**config.mk**
```make
export PLATFORM = ihp-sg13g2
export DESIGN_NAME = reg_scoreboard
export DESIGN_NICKNAME = d
export VERILOG_FILES = /design/src/rtl/reg_scoreboard.sv
export SDC_FILE = /design/constraint.sdc
export NUM_CORES = 1
export LEC_CHECK = 0
export ABC_AREA = 1
export BUFFER_PORTS_ARGS = -buffer_cell sg13g2_buf_2
export CORE_MARGIN = 22
export CORE_UTILIZATION = 52
export CTS_BUF_LIST = sg13g2_buf_16
export DETAILED_ROUTE_END_ITERATION = 7
export GPL_TIMING_DRIVEN = 1
export PLACE_DENSITY = 0.76
export SLEW_MARGIN = 5
export SYNTH_ARGS = -nofsm -noshare
export SYNTH_HDL_FRONTEND = slang
export SYNTH_SLANG_ARGS = --single-unit
```
**constraint.sdc**
```tcl
create_clock -name clk -period 2.48 [get_ports clk]
set_clock_uncertainty 0.2 [all_clocks]
set_input_delay 0.496 -clock clk [delete_from_list [all_inputs] [get_ports clk]]
set_output_delay 0.496 -clock clk [all_outputs]
set_load 0.005 [all_outputs]
```
**src/rtl/reg_scoreboard.sv**
```systemverilog
// Register-file scoreboard and issue controller for long-latency writes.
// Define SCOREBOARD_BYPASS_EN to expose same-cycle writeback clears to hazard checks.
module reg_scoreboard #(
    parameter int MAX_PENDING = 4,
    parameter int STALL_CNT_W = 32
) (
    input  logic                   clk,
    input  logic                   resetn,
    input  logic                   id_valid,
    input  logic [4:0]             id_rs1,
    input  logic [4:0]             id_rs2,
    input  logic                   id_rs1_used,
    input  logic                   id_rs2_used,
    input  logic [4:0]             id_rd,
    input  logic                   id_rd_write,
    input  logic                   id_long,
    input  logic                   ex_ready,
    input  logic                   flush,
    input  logic                   wb_valid,
    input  logic [4:0]             wb_rd,
    output logic                   stall,
    output logic                   issue_fire,
    output logic [31:0]            busy_vec,
    output logic [3:0]             pending_cnt,
    output logic                   wb_err,
    output logic [STALL_CNT_W-1:0] stall_cycles
);

    logic [31:0] busy_q;
    logic [31:0] busy_eff;
    logic [31:0] busy_n;
    logic [3:0]  cnt_q;
    logic [3:0]  pending_eff;
    logic        wb_err_q;
    logic [STALL_CNT_W-1:0] stall_q;

    logic clr;
    logic set;
    logic raw1;
    logic raw2;
    logic waw;
    logic full;

    // Bit 0 of busy_q is never set, so this also rejects writebacks to x0.
    assign clr = wb_valid & busy_q[wb_rd];

`ifdef SCOREBOARD_BYPASS_EN
    logic [31:0] wb_mask;
    assign wb_mask     = wb_valid ? (32'd1 << wb_rd) : 32'd0;
    assign busy_eff    = busy_q & ~wb_mask;
    assign pending_eff = cnt_q - {3'b000, clr};
`else
    assign busy_eff    = busy_q;
    assign pending_eff = cnt_q;
`endif

    assign raw1 = id_rs1_used & (id_rs1 != 5'd0) & busy_eff[id_rs1];
    assign raw2 = id_rs2_used & (id_rs2 != 5'd0) & busy_eff[id_rs2];
    assign waw  = id_rd_write & (id_rd != 5'd0) & busy_eff[id_rd];
    assign full = id_long & id_rd_write
                & (pending_eff == 4'(MAX_PENDING));

    assign stall      = id_valid & (raw1 | raw2 | waw | full | ~ex_ready);
    assign issue_fire = id_valid & ~stall & ~flush;

    assign set = issue_fire & id_long & id_rd_write & (id_rd != 5'd0);

    // Set is applied after clear so a same-register collision leaves the bit on.
    always_comb begin
        busy_n = busy_q;
        if (clr) busy_n[wb_rd] = 1'b0;
        if (set) busy_n[id_rd] = 1'b1;
        busy_n[0] = 1'b0;
    end

    always_ff @(posedge clk) begin
        if (!resetn) begin
            busy_q   <= '0;
            cnt_q    <= '0;
            wb_err_q <= 1'b0;
            stall_q  <= '0;
        end else begin
            busy_q   <= busy_n;
            wb_err_q <= wb_valid & ~busy_q[wb_rd];
            if (set && !clr)
                cnt_q <= cnt_q + 4'd1;
            else if (clr && !set)
                cnt_q <= cnt_q - 4'd1;
            if (id_valid && stall && (stall_q != '1))
                stall_q <= stall_q + 1'b1;
        end
    end

    assign busy_vec     = busy_q;
    assign pending_cnt  = cnt_q;
    assign wb_err       = wb_err_q;
    assign stall_cycles = stall_q;

endmodule

```
Yosys cells after proc, flatten, opt, wreduce, memory -nomap -nowiden
Index checks and enable logic that the tools add are counted.
{ "word_totals": {"input_bits": 30, "out_inout_bits": 71, "reg_bits": 69, "elab_cells": 71} }
{ "op_classes": {"bitwise": 27, "n_addsub": 3, "order_cmp": 6, "reduce_logical": 12, "eq_ne": 2, "mux": 16} }
{ "ops": {"columns": ["operator", "count"], "rows": [
  ["$mux W32", 2],
  ["$add A32 B1 Y32 const B", 1],
  ["$and A32 B32 Y32", 1],
  ["$ne A32 B32 Y1 const B", 1],
  ["$not A32 Y32", 1],
  ["$or A32 B32 Y32", 1],
  ["$lt A5 B6 Y1 const B", 4],
  ["$bmux W1 S5", 4],
  ["$and A1 B1 Y1", 16],
  ["$reduce_bool A5 Y1", 3],
  ["$demux W1 S5", 2],
  ["$ge A5 B1 Y1 const B", 2],
  ["$mux W4", 2],
  ["$logic_and A1 B1 Y1", 6],
  ["$mux W1", 6],
  ["$add A4 B1 Y4 const B", 1],
  ["$eq A4 B3 Y1 const B", 1],
  ["$not A1 Y1", 4],
  ["$or A1 B1 Y1", 4],
  ["$sub A4 B1 Y4 const B", 1],
  ["$logic_not A1 Y1", 2],
  ["$reduce_bool A2 Y1", 1]
]} }

Logic depth before layout (Yosys ltp)
Gate-level depths: netlist of run 1.
{ "logic_depth": {"ltp_word": 18, "depth_mapped": 22, "ltp_nobuf": 20} }

Worst setup path after synthesis of run 1
Ideal clock, no wire load.
{ "synth_timing": {"path_kind": "input-to-reg", "from": "in id_rs2[0]", "to": "reg stall_q[16], in the netlist stall_cycles[16]", "arrival_time_ps": 1924, "path_buffers": 4, "path_stages": 21, "slack_ps": 225, "cell_sequence": "buf_2 inv_1 nor2_1 nand2_1 nand2_1 nor2_1 nor2_1 nand2_1 nand2_1 nor2_1 nor2b_1 nand2_1 nand3_1 and2_1 buf_2 nand2_2 buf_8 buf_8 nor2_1 nor2_2 nor3_1"} }
{ "synth_between": {"elab_chain_len": 10, "elab_cells_between_ends": 12, "cone_classes": "mux (2); bitwise (7); reduce/logical (3)"} }
{ "synth_rtl": {"columns": ["element", "line", "text"], "rows": [
  ["start, declared", "11", "input logic [4:0] id_rs2,"],
  ["$bmux W1 S5 / $reduce_bool A5 Y1 (equally long branches)", "58", "assign raw2 = id_rs2_used & (id_rs2 != 5'd0) & busy_eff[id_rs2];"],
  ["$mux W1 (not written as such) / $and A1 B1 Y1 (equally long branches)", "58", null],
  ["$and A1 B1 Y1 (*)", "58", null],
  ["$or A1 B1 Y1 (*) (4 in a row)", "63", "assign stall = id_valid & (raw1 | raw2 | waw | full | ~ex_ready);"],
  ["$and A1 B1 Y1 (*)", "63", null],
  ["via stall", "21", "output logic stall,"],
  ["$logic_and A1 B1 Y1 (*) (2 in a row)", "89", "if (id_valid && stall && (stall_q != '1))"],
  ["end signal, assigned", "90", "stall_q <= stall_q + 1'b1;"],
  ["end, declared", "35", "logic [STALL_CNT_W-1:0] stall_q;"]
]} }
Mark *: on every way through the listed nets, which the timed path passes. The rest lies on a longest branch. The select of a mux whose other input is x is not followed.
A chain may end at the register's enable or synchronous reset.

Final worst setup path of run 1
{ "layout_timing": {"from": "reg stall_q[2], in the netlist stall_cycles[2]", "to": "reg stall_q[3], in the netlist stall_cycles[3]"} }
{ "layout_between": {"elab_chain_len": 2, "elab_cells_between_ends": 3, "cone_classes": "add/sub (1); eq/ne (1); reduce/logical (1)"} }
{ "layout_rtl": {"columns": ["element"], "rows": [
  ["parallel branches: the longest is 2 deep, another holds $add A32 B1 Y32"]
]} }
Several ways; the timed one is not identified.

==> out/metrics.csv, run 1 <==
metric,value,unit
GPL Wtd Cong,0.563,
CTS tree,built,
Die X,175,microns
Comb power frac,6.8,%
worst slew pin tran,0.365,ns
cell family with the largest share of critical-path delay,simple AND/OR/NAND/NOR gates,
n_taps,0,
num ports,101,
WP data arrival,2.26,ns
DRT Wirelength,24.8,mm
Clock Latency Late Sink,0.22,ns
"Hold Vio Cnt, Final",0,
hold path startpoint,stall_cycles[26],
CTS H-tree depth,4,
Pwr Total,3.12,mW
RSZ-0062 raised after global routing,true,
max-fanout violation count,1,
share of layout cells above drive strength 1,19.6,%
"Reg clk slew, reported paths",0.02,ns
Initial DRC Count,406,
Max stage delay on crit path,0.20,ns
CP max stage cell,dfrbpq_1,
Metal4 Routed Length,2.15,mm
# port buffers,99,
antenna cell count,0,
GR Overflow Total,0,
Post-Syn Area,0.00899,sq mm
fillers,811,
cell count after synthesis,741,
CP most frequent cell,nand2_2,
failing checks,max-fanout violations,
crit path from,stall_cycles[2],
stages on the worst setup path,19,
pin count of the biggest net entering global routing,17,
DR vias/cell,5.99,
fin cells,989,
first-pass iteration count of the detailed router,5,
Pint,2.58,mW
CP cell instances,"nand3_1, nor2b_2, nand4_1, nor3_2, nand3_1, nor2_1, nand3_1, nor2_2, nand2_2, nor3_2, nand4_1, buf_2, nand2_2, buf_8, inv_8, buf_16, nand2_2, nand2_2, nor2_2",
worst path required time,2.37,ns
Syn-to-layout area delta,31.2,%
Total GRT Usage,10.2,%
Min-Delay Path Depth,2,
Detail Route Antenna Nets,0,
worst r2r src,stall_cycles[2],
Mean Syn Cell Area,12.1,sq um
root buf cell,buf_16,
Yosys reg bits,68,
minimum clock period,2.37,ns
hpwl dp,18.6,mm
Crit Path Category,reg -> reg,
Clk pwr share,45.2,%
die height,175,microns
startpoint types,register,
vias in the first global route,5533,
first-pass GRT wire length,35.6,mm
total number of vias,5923,
row count,34,
Max Clk Rate,422,MHz
Max IR drop VDD,19000,uV
Post-DP Area,0.0105,sq mm
pwr dens,264,mW/mm^2
DRT Metal2 WL,12.0,mm
residual DRC count,0,
Lkg Pwr,392,nW
crit path capture type,register,
"Seq/Total Area, Yosys",37.1,%
die area,0.0308,sq mm
Worst Path Buf+Inv,4,
WL Metal3,10.6,mm
yosys warns,1,
core area,0.0168,sq mm
hold crit path type,reg -> reg,
Sw Share,17.3,%
reg2reg end,stall_cycles[3],
cells on worst reg2reg path,19,
DR WL/cell,25.0,microns
status,"finished, violations left",
Slew Limit Headroom,85.4,%
fin crit share,95.6,%
Num CTS Buffers,17,
clock buffer depth,2,
# clock sinks,68,
Worst R2R Setup Slack,0.11,ns
post-synthesis cell type count,32,
TNS Setup,0,ns
Initial Util,53.4,%
final setup violation count,0,
Max Slew Vio Count,0,
crit-path max FO,7,
crit path capture,stall_cycles[3],
DP Cell Count,935,
initial antenna violation count,0,
fin util,70.0,%
"Design Area, Final",0.0118,sq mm
number of max-cap violations,0,
switching power,0.540,mW
Seq pwr share,48.0,%
Final nets,1009,
[metrics by stage]
| stage | setup slack [ns] | hold WS [ns] |
|---|---|---|
| floorplan | 0.225 | 0.0794 |
| global route | -0.0844 | 0.122 |
| CTS | 0.0451 | 0.105 |
| detailed placement | -0.0185 | 0.0994 |
| global placement | 0.00901 | 0.0893 |
| finish | 0.110 | 0.105 |
[power groups by stage]
stage,combinational [mW],clock [mW],sequential [mW]
floorplan,0.118,0,1.51
global placement,0.168,0,1.51
detailed placement,0.172,0,1.51
CTS,0.174,1.42,1.49
global route,0.232,1.46,1.50
finish,0.212,1.41,1.50
[routing by layer]
metal	global-route usage, %	vias up	share of wire, %
Metal4	0.635	7	8.7
Metal1	-	2900	-
Metal5	0	-	0.29
Metal2	25.5	2668	48
Metal3	15.8	348	43
[layout by cell type, fill, tap and decap left out, drive strengths merged]
| cell type | instances |
|---|---|
| buf | 210 |
| nand2 | 167 |
| nor2 | 93 |
| inv | 86 |
| a21oi | 70 |
| tiehi | 68 |
| dfrbpq | 68 |
| nand3 | 49 |
| nor3 | 49 |
| o21ai | 45 |
| nor2b | 31 |
| nand4 | 22 |
| a22oi | 17 |
| nand2b | 4 |
| xnor2 | 3 |
| and2 | 2 |
| nand3b | 1 |
| a221oi | 1 |
| xor2 | 1 |
| and3 | 1 |
| tielo | 1 |
[flip-flops by register name, indices dropped and copies added, names as in the netlist]
| signal | flops |
|---|---|
| busy_vec | 31 |
| pending_cnt | 4 |
| wb_err | 1 |
| stall_cycles | 32 |
[Yosys cell counts]
cell type | n | area (sq um)
nand2_1 | 159 | 1150
nor2_1 | 85 | 617
inv_1 | 72 | 392
a21oi_1 | 68 | 617
dfrbpq_1 | 68 | 3330
nand3_1 | 49 | 445
o21ai_1 | 45 | 408
nor3_1 | 39 | 354
buf_1 | 28 | 203
nor2b_1 | 26 | 236
nand4_1 | 22 | 240
a22oi_1 | 17 | 184
nor3_2 | 10 | 163
buf_2 | 8 | 72.6
nand2_2 | 8 | 87.1
nor2_2 | 8 | 87.1
nor2b_2 | 5 | 63.5
buf_8 | 4 | 94.3
xnor2_1 | 3 | 43.5
a21oi_2 | 2 | 29.0
and2_1 | 2 | 18.1
nand2b_1 | 2 | 18.1
nand2b_2 | 2 | 29.0
a221oi_1 | 1 | 14.5
and3_1 | 1 | 12.7
buf_4 | 1 | 14.5
inv_2 | 1 | 7.26
inv_4 | 1 | 10.9
nand3b_1 | 1 | 12.7
tiehi | 1 | 7.26
tielo | 1 | 7.26
xor2_1 | 1 | 14.5
[worst register-to-register path, stage delays in order, from the launching register on]
cell      delay [ns]
dfrbpq_1        0.20
nand3_1         0.16
nor2b_2         0.09
nand4_1         0.19
nor3_2          0.15
nand3_1         0.10
nor2_1          0.07
nand3_1         0.11
nor2_2          0.11
nand2_2         0.07
nor3_2          0.12
nand4_1         0.10
buf_2           0.11
nand2_2         0.10
buf_8           0.12
inv_8           0.04
buf_16          0.07
nand2_2         0.04
nand2_2         0.05
nor2_2          0.06
[worst min-delay path by stage]
stage / slack, ns / endpoint
2_1_floorplan: 0.08 / stall_cycles[2]
3_3_place_gp: 0.09 / stall_cycles[26]
3_5_place_dp: 0.1 / stall_cycles[26]
4_1_cts: 0.10 / stall_cycles[26]
5_1_grt: 0.12 / stall_cycles[26]
6_report: 0.10 / stall_cycles[26]
[cell families after synthesis]
family	count (synthesis)	share of synthesized area [%]
other	2	0.161
DFF	68	37.1
and+or+nand+nor	419	39.3
xor gates and xnor gates	4	0.646
AOI/OAI and AO/OA	133	13.9
buffers and inverters	115	8.84
[final cells by class]
type	count	area, sq um	share of cell area [%]
clock buffer	17	771	6.54
clock inverter	12	65.3	0.554
inverter	74	417	3.54
multi-input combinational	556	4930	41.8
sequential	68	3330	28.3
tie	69	501	4.24
timing repair buffer	193	1770	15.0
[timing repair]
| item | CTS | global route |
|---|---|---|
| setup buffers | 0 | 25 |
| endpoints found under the setup margin | 0 | 41 |
| gates resized for setup | 0 | 42 |
| hold buffers | 0 | 0 |
Power figures use the tool's default switching activity.
==> inputs of run 2 (changes only) <==
==> constraint.sdc (replaced) <==
create_clock -name clk -period 2.48 [get_ports clk]
set_clock_uncertainty 0.2 [all_clocks]
set_input_delay 0.372 -clock clk [delete_from_list [all_inputs] [get_ports clk]]
set_output_delay 0.372 -clock clk [all_outputs]
set_load 0.1 [all_outputs]
==> run 2 against run 1 <==
Net effect: the flow still finishes with violations (max-fanout violations); first-iteration DRC count decreased by 15%; critical path depth decreased by 5; sequential share of layout area increased by 0.87 points; cell count decreased by 2.1%; non-clock buffer count decreased by 24; count of clock-buffer cells in the layout unchanged; combinational power about the same; largest cell class unchanged; largest power group unchanged.
==> out/metrics.csv, run 2 (same netlist as run 1, synthesis figures left out) <==
metric,value,unit
"commonest non-fill, non-tap cell in the layout",nand2_1,
first-pass iteration count of the detailed router,4,
minimum clock period,2.32,ns
hold crit path type,reg -> reg,
Total GRT Usage,10.1,%
DRT Metal2 WL,11.6,mm
residual DRC count,0,
Syn-to-layout area delta,27.4,%
Slew Limit Headroom,84.8,%
pwr dens,273,mW/mm^2
die height,175,microns
clock buffer depth,2,
WP data arrival,1.75,ns
Max Slew Vio Count,0,
final setup violation count,0,
number of max-cap violations,0,
hold path startpoint,stall_cycles[2],
GPL Wtd Cong,0.560,
CP max stage cell,nand2_1,
DP Cell Count,923,
num ports,101,
Min-Delay Path Depth,2,
CP cell instances,"buf_2, nand2_1, nor2_1, nor2_1, nand2_1, nand2_1, nand2_1, nor2_1, nand2_2, a21oi_1, nand3_1, and2_1, buf_2, buf_16",
worst slew pin tran,0.381,ns
pin count of the biggest net entering global routing,17,
crit-path max FO,8,
Hold Slack,0.104,ns
Lkg Pwr,394,nW
Max IR drop VDD,6940,uV
Max Clk Rate,431,MHz
Final nets,985,
FF/Latch Area,0.00334,sq mm
most frequent cells in the layout,"154 x nand2_1, 105 x buf_2, 87 x inv_1",
"Endpoint, Worst Hold",stall_cycles[2],
core area,0.0168,sq mm
Metal4 Routed Length,1.41,mm
vias in the first global route,5434,
Initial DRC Count,344,
Num CTS Buffers,17,
crit path capture type,primary output,
final worst setup slack,0.160,ns
startpoint types,input pin,
top layer in use,Metal5,
max-fanout violation count,1,
CP most frequent cell,nand2_1,
Worst R2R Setup Slack,0.17,ns
fin crit share,93.5,%
row count,34,
"Hold Vio Cnt, Final",0,
die area,0.0308,sq mm
DP Worst Slack,0.0164,ns
DRT Wirelength,23.2,mm
TNS Setup,0,ns
hpwl dp,18.5,mm
reg2reg end,stall_cycles[21],
share of layout cells above drive strength 1,17.7,%
WL Metal3,10.2,mm
worst r2r src,stall_cycles[0],
status,"finished, violations left",
n_taps,0,
failing checks,max-fanout violations,
Largest register FFs,32,
Detail Route Antenna Nets,0,
Clock Latency Late Sink,0.22,ns
DR vias/cell,5.90,
# clock sinks,68,
"Reg clk slew, reported paths",0.02,ns
area of the multi-input gates,0.00487,sq mm
Max stage delay on crit path,0.15,ns
Crit Path Category,in -> out,
CTS H-tree depth,4,
worst path required time,1.91,ns
total number of vias,5707,
fillers,883,
Initial Util,53.4,%
GR Overflow Total,0,
CTS tree,built,
initial antenna violation count,0,
antenna cell count,0,
first-pass GRT wire length,35.8,mm
RSZ-0062 raised after global routing,true,
DR WL/cell,24.0,microns
root buf cell,buf_16,
Die X,175,microns
Pwr Total,3.12,mW
fin cells,968,
cells on worst reg2reg path,19,
# port buffers,99,
==> run 2: changes by cell type in the layout (fill, tap and decap cells not counted), sizes merged <==
cell  previous run  this run
buf            210       186
inv             86        89
==> run 2: cell type report <==
cell class,count,share of cell area (%)
inverters,74,3.58
clock buffers,17,6.73
repair buffers,169,13.0
flip-flops and latches,68,29.1
clock inverters,15,0.713
tie cells,69,4.37
multi-input cells,556,42.5
==> run 2: power by group <==
group	internal [mW]	switching, mW
Combinational	0.0628	0.147
Sequential	1.49	0.00306
Clock	1.00	0.411
Total	2.56	0.561
==> run 2: critical path, delay by kind of cell <==
| family | cells | cell delay [ns] |
|---|---|---|
| buffers and inverters | 3 | 0.36 |
| AOI/OAI and AO/OA | 1 | 0.08 |
| and+or+nand+nor | 10 | 0.93 |
==> run 2: worst max-delay path by stage <==
| stage | startpoint | end | cells after the start |
|---|---|---|---|
| 3_5_place_dp | id_rd[1] | pending_cnt[3] | 20 |
| 6_report | id_rd[1] | stall | 14 |
| 2_1_floorplan | stall_cycles[3] | stall_cycles[20] | 16 |
| 5_1_grt | stall_cycles[0] | stall_cycles[29] | 18 |
| 4_1_cts | stall_cycles[0] | stall_cycles[29] | 18 |
| 3_3_place_gp | wb_rd[0] | busy_vec[31] | 13 |
==> run 2: per-stage QoR <==
step / cell area [sq um] / utilization, %
after floorplan: 9480 / -
after CTS: 11300 / 67.2
after detailed placement: 10500 / 62.1
after global placement: 10500 / 62.1
after global routing: 11500 / 68.0
final: 11500 / 68.0
==> run 2: per-layer routing <==
layer   vias to the layer above  GRT usage, %
Metal2                     2554          25.7
Metal3                      282          15.7
Metal1                     2860             -
Metal5                        -             0
Metal4                       11         0.310
==> run 2: timing repair <==
action / in CTS / in global routing
endpoints found under the setup margin: 1 / 22
setup buffers: 1 / 12
hold buffers: 0 / 0
gates resized for setup: 0 / 10
pin swaps: 0 / 7
==> inputs of run 3 (changes only) <==
--- a/config.mk
+++ b/config.mk
@@ -7,12 +7,11 @@
 export LEC_CHECK = 0
 export ABC_AREA = 1
 export BUFFER_PORTS_ARGS = -buffer_cell sg13g2_buf_2
-export CORE_MARGIN = 22
-export CORE_UTILIZATION = 52
+export CORE_UTILIZATION = 48
 export CTS_BUF_LIST = sg13g2_buf_16
 export DETAILED_ROUTE_END_ITERATION = 7
 export GPL_TIMING_DRIVEN = 1
-export PLACE_DENSITY = 0.76
+export PLACE_DENSITY = 0.71
 export SLEW_MARGIN = 5
 export SYNTH_ARGS = -nofsm -noshare
 export SYNTH_HDL_FRONTEND = slang
==> run 3 against run 2 <==
Net effect: the run still ends with max-fanout violations unresolved; count of clock-buffer cells in the layout unchanged; sequential power about the same; clock power hardly changed; design area increased by 0.22%; register-to-register slack got worse by 0.06 ns; critical endpoint is now stall_cycles[2]; total power rose by 0.51%; critical path type is now reg -> reg.
==> out/metrics.csv, run 3 (same netlist as run 1, synthesis figures left out) <==
metric,value,unit
row count,35,
Slew Limit Headroom,86.3,%
Initial Util,49.8,%
CP most frequent cell,nand3_1,
first-pass iteration count of the detailed router,4,
Initial DRC Count,343,
"Design Area, Final",0.0115,sq mm
pin count of the biggest net entering global routing,17,
initial antenna violation count,0,
failing checks,max-fanout violations,
minimum clock period,2.37,ns
Clock Latency Late Sink,0.21,ns
WP data arrival,2.26,ns
hold crit path type,reg -> reg,
final setup violation count,0,
Sw Share,18.3,%
"commonest non-fill, non-tap cell in the layout",nand2_1,
Max Slew Vio Count,0,
# port buffers,99,
status,"finished, violations left",
"Hold Vio Cnt, Final",0,
worst path required time,2.37,ns
Seq pwr share,47.7,%
DR WL/cell,24.4,microns
"Reg clk slew, reported paths",0.02,ns
core area,0.0180,sq mm
clock buffer depth,2,
GR Overflow Total,0,
first-pass GRT wire length,36.3,mm
die height,172,microns
crit path from,stall_cycles[0],
antenna cell count,0,
most frequent cells in the layout,"158 x nand2_1, 103 x buf_2, 87 x inv_1",
share of layout cells above drive strength 1,17.6,%
# clock sinks,68,
GPL Wtd Cong,0.532,
vias in the first global route,5511,
Clk pwr share,45.5,%
DRT Wirelength,23.6,mm
startpoint types,register,
die area,0.0295,sq mm
Hold Buf Count CTS,0,
crit path capture type,register,
crit-path max FO,8,
hold path startpoint,stall_cycles[2],
worst r2r src,stall_cycles[0],
max-fanout violation count,1,
RSZ-0062 raised after global routing,true,
CP max stage cell,dfrbpq_2,
Syn-to-layout area delta,27.7,%
final worst setup slack,0.113,ns
CP cell instances,"nand3_1, nor2b_2, nand4_1, nor3_2, nand3_1, nor2_1, nand3_1, nor2_2, nand2_2, nor3_2, nand4_1, nand2_2, buf_4, buf_4, o21ai_1, nor2_1",
Largest register FFs,32,
DP Worst Slack,-0.139,ns
Max IR drop VDD,26100,uV
cell family with the largest share of critical-path delay,simple AND/OR/NAND/NOR gates,
pwr dens,273,mW/mm^2
DR vias/cell,5.89,
Max Clk Rate,422,MHz
fin crit share,95.5,%
CTS H-tree depth,4,
Crit Path Category,reg -> reg,
Pint,2.56,mW
Lkg Pwr,467,nW
worst slew pin tran,0.342,ns
total number of vias,5696,
Num CTS Buffers,17,
n_taps,0,
Final nets,984,
Worst Path Buf+Inv,2,
fillers,987,
number of max-cap violations,0,
switching power,0.573,mW
num ports,101,
Die X,172,microns
Detail Route Antenna Nets,0,
Max stage delay on crit path,0.20,ns
CTS tree,built,
root buf cell,buf_16,
residual DRC count,0,
hpwl dp,18.3,mm
Total GRT Usage,10.9,%
Post-DP Area,0.0105,sq mm
Comb power frac,6.9,%
-- run 3: cell types whose count changed in the layout (fill, tap and decap cells not counted), sizes merged --
cell | previous run | this run
buf | 186 | 185
-- run 3: stage by stage --
stage	util (%)	TNS, ns	cells	power (mW)	hold WS, ns
3_5_place_dp	58.3	-0.196	924	1.71	0.0903
6_report	63.6	0	967	3.14	0.0938
2_1_floorplan	-	0	808	1.65	0.228
4_1_cts	63.0	0	956	3.15	0.0963
5_1_grt	63.6	-2.15	967	3.22	0.109
3_3_place_gp	58.3	0	924	1.71	0.0873
-- run 3: what timing repair did --
item	CTS	global route
resized for setup	0	8
setup buffers	0	12
endpoints found under the setup margin	0	39
-- run 3: path summary, 6_finish.rpt --
kind	end	slack, ns	depth (start not counted)
setup / recovery	stall_cycles[2]	0.11	16
hold / removal	stall_cycles[2]	0.09	2
setup reg to reg	stall_cycles[2]	0.11	16
hold reg to reg	stall_cycles[2]	0.09	2
-- run 3: worst reg2reg max path: cells and delay by family (launching register included) --
kind | cells | stage delay, ns
simple gates | 13 | 1.55
buf+inv | 2 | 0.24
flops | 1 | 0.20
compound gates | 1 | 0.06
-- run 3: power by group through the flow --
| stage | clock network (mW) | registers [mW] | logic [mW] |
|---|---|---|---|
| 2_1_floorplan | 0 | 1.52 | 0.127 |
| 3_3_place_gp | 0 | 1.51 | 0.200 |
| 3_5_place_dp | 0 | 1.51 | 0.203 |
| 4_1_cts | 1.45 | 1.49 | 0.204 |
| 5_1_grt | 1.49 | 1.50 | 0.236 |
| 6_report | 1.43 | 1.50 | 0.216 |
-- run 3: layout make-up --
class	instances	area, sq um	share of cell area [%]
Clock buffer	17	771	6.72
Clock inverter	15	81.6	0.711
Inverter	74	410	3.57
Multi-Input combinational cell	556	4860	42.3
Sequential cell	68	3340	29.1
Tie cell	69	501	4.36
Timing Repair Buffer	168	1520	13.2
-- run 3: layer usage --
layer | vias to the layer above | routed length [microns] | global-route usage, %
Metal1 | 2864 | - | -
Metal2 | 2553 | 11400 | 26.6
Metal3 | 273 | 10600 | 17.5
Metal4 | 6 | 1550 | 0.339
Metal5 | - | 27 | 0
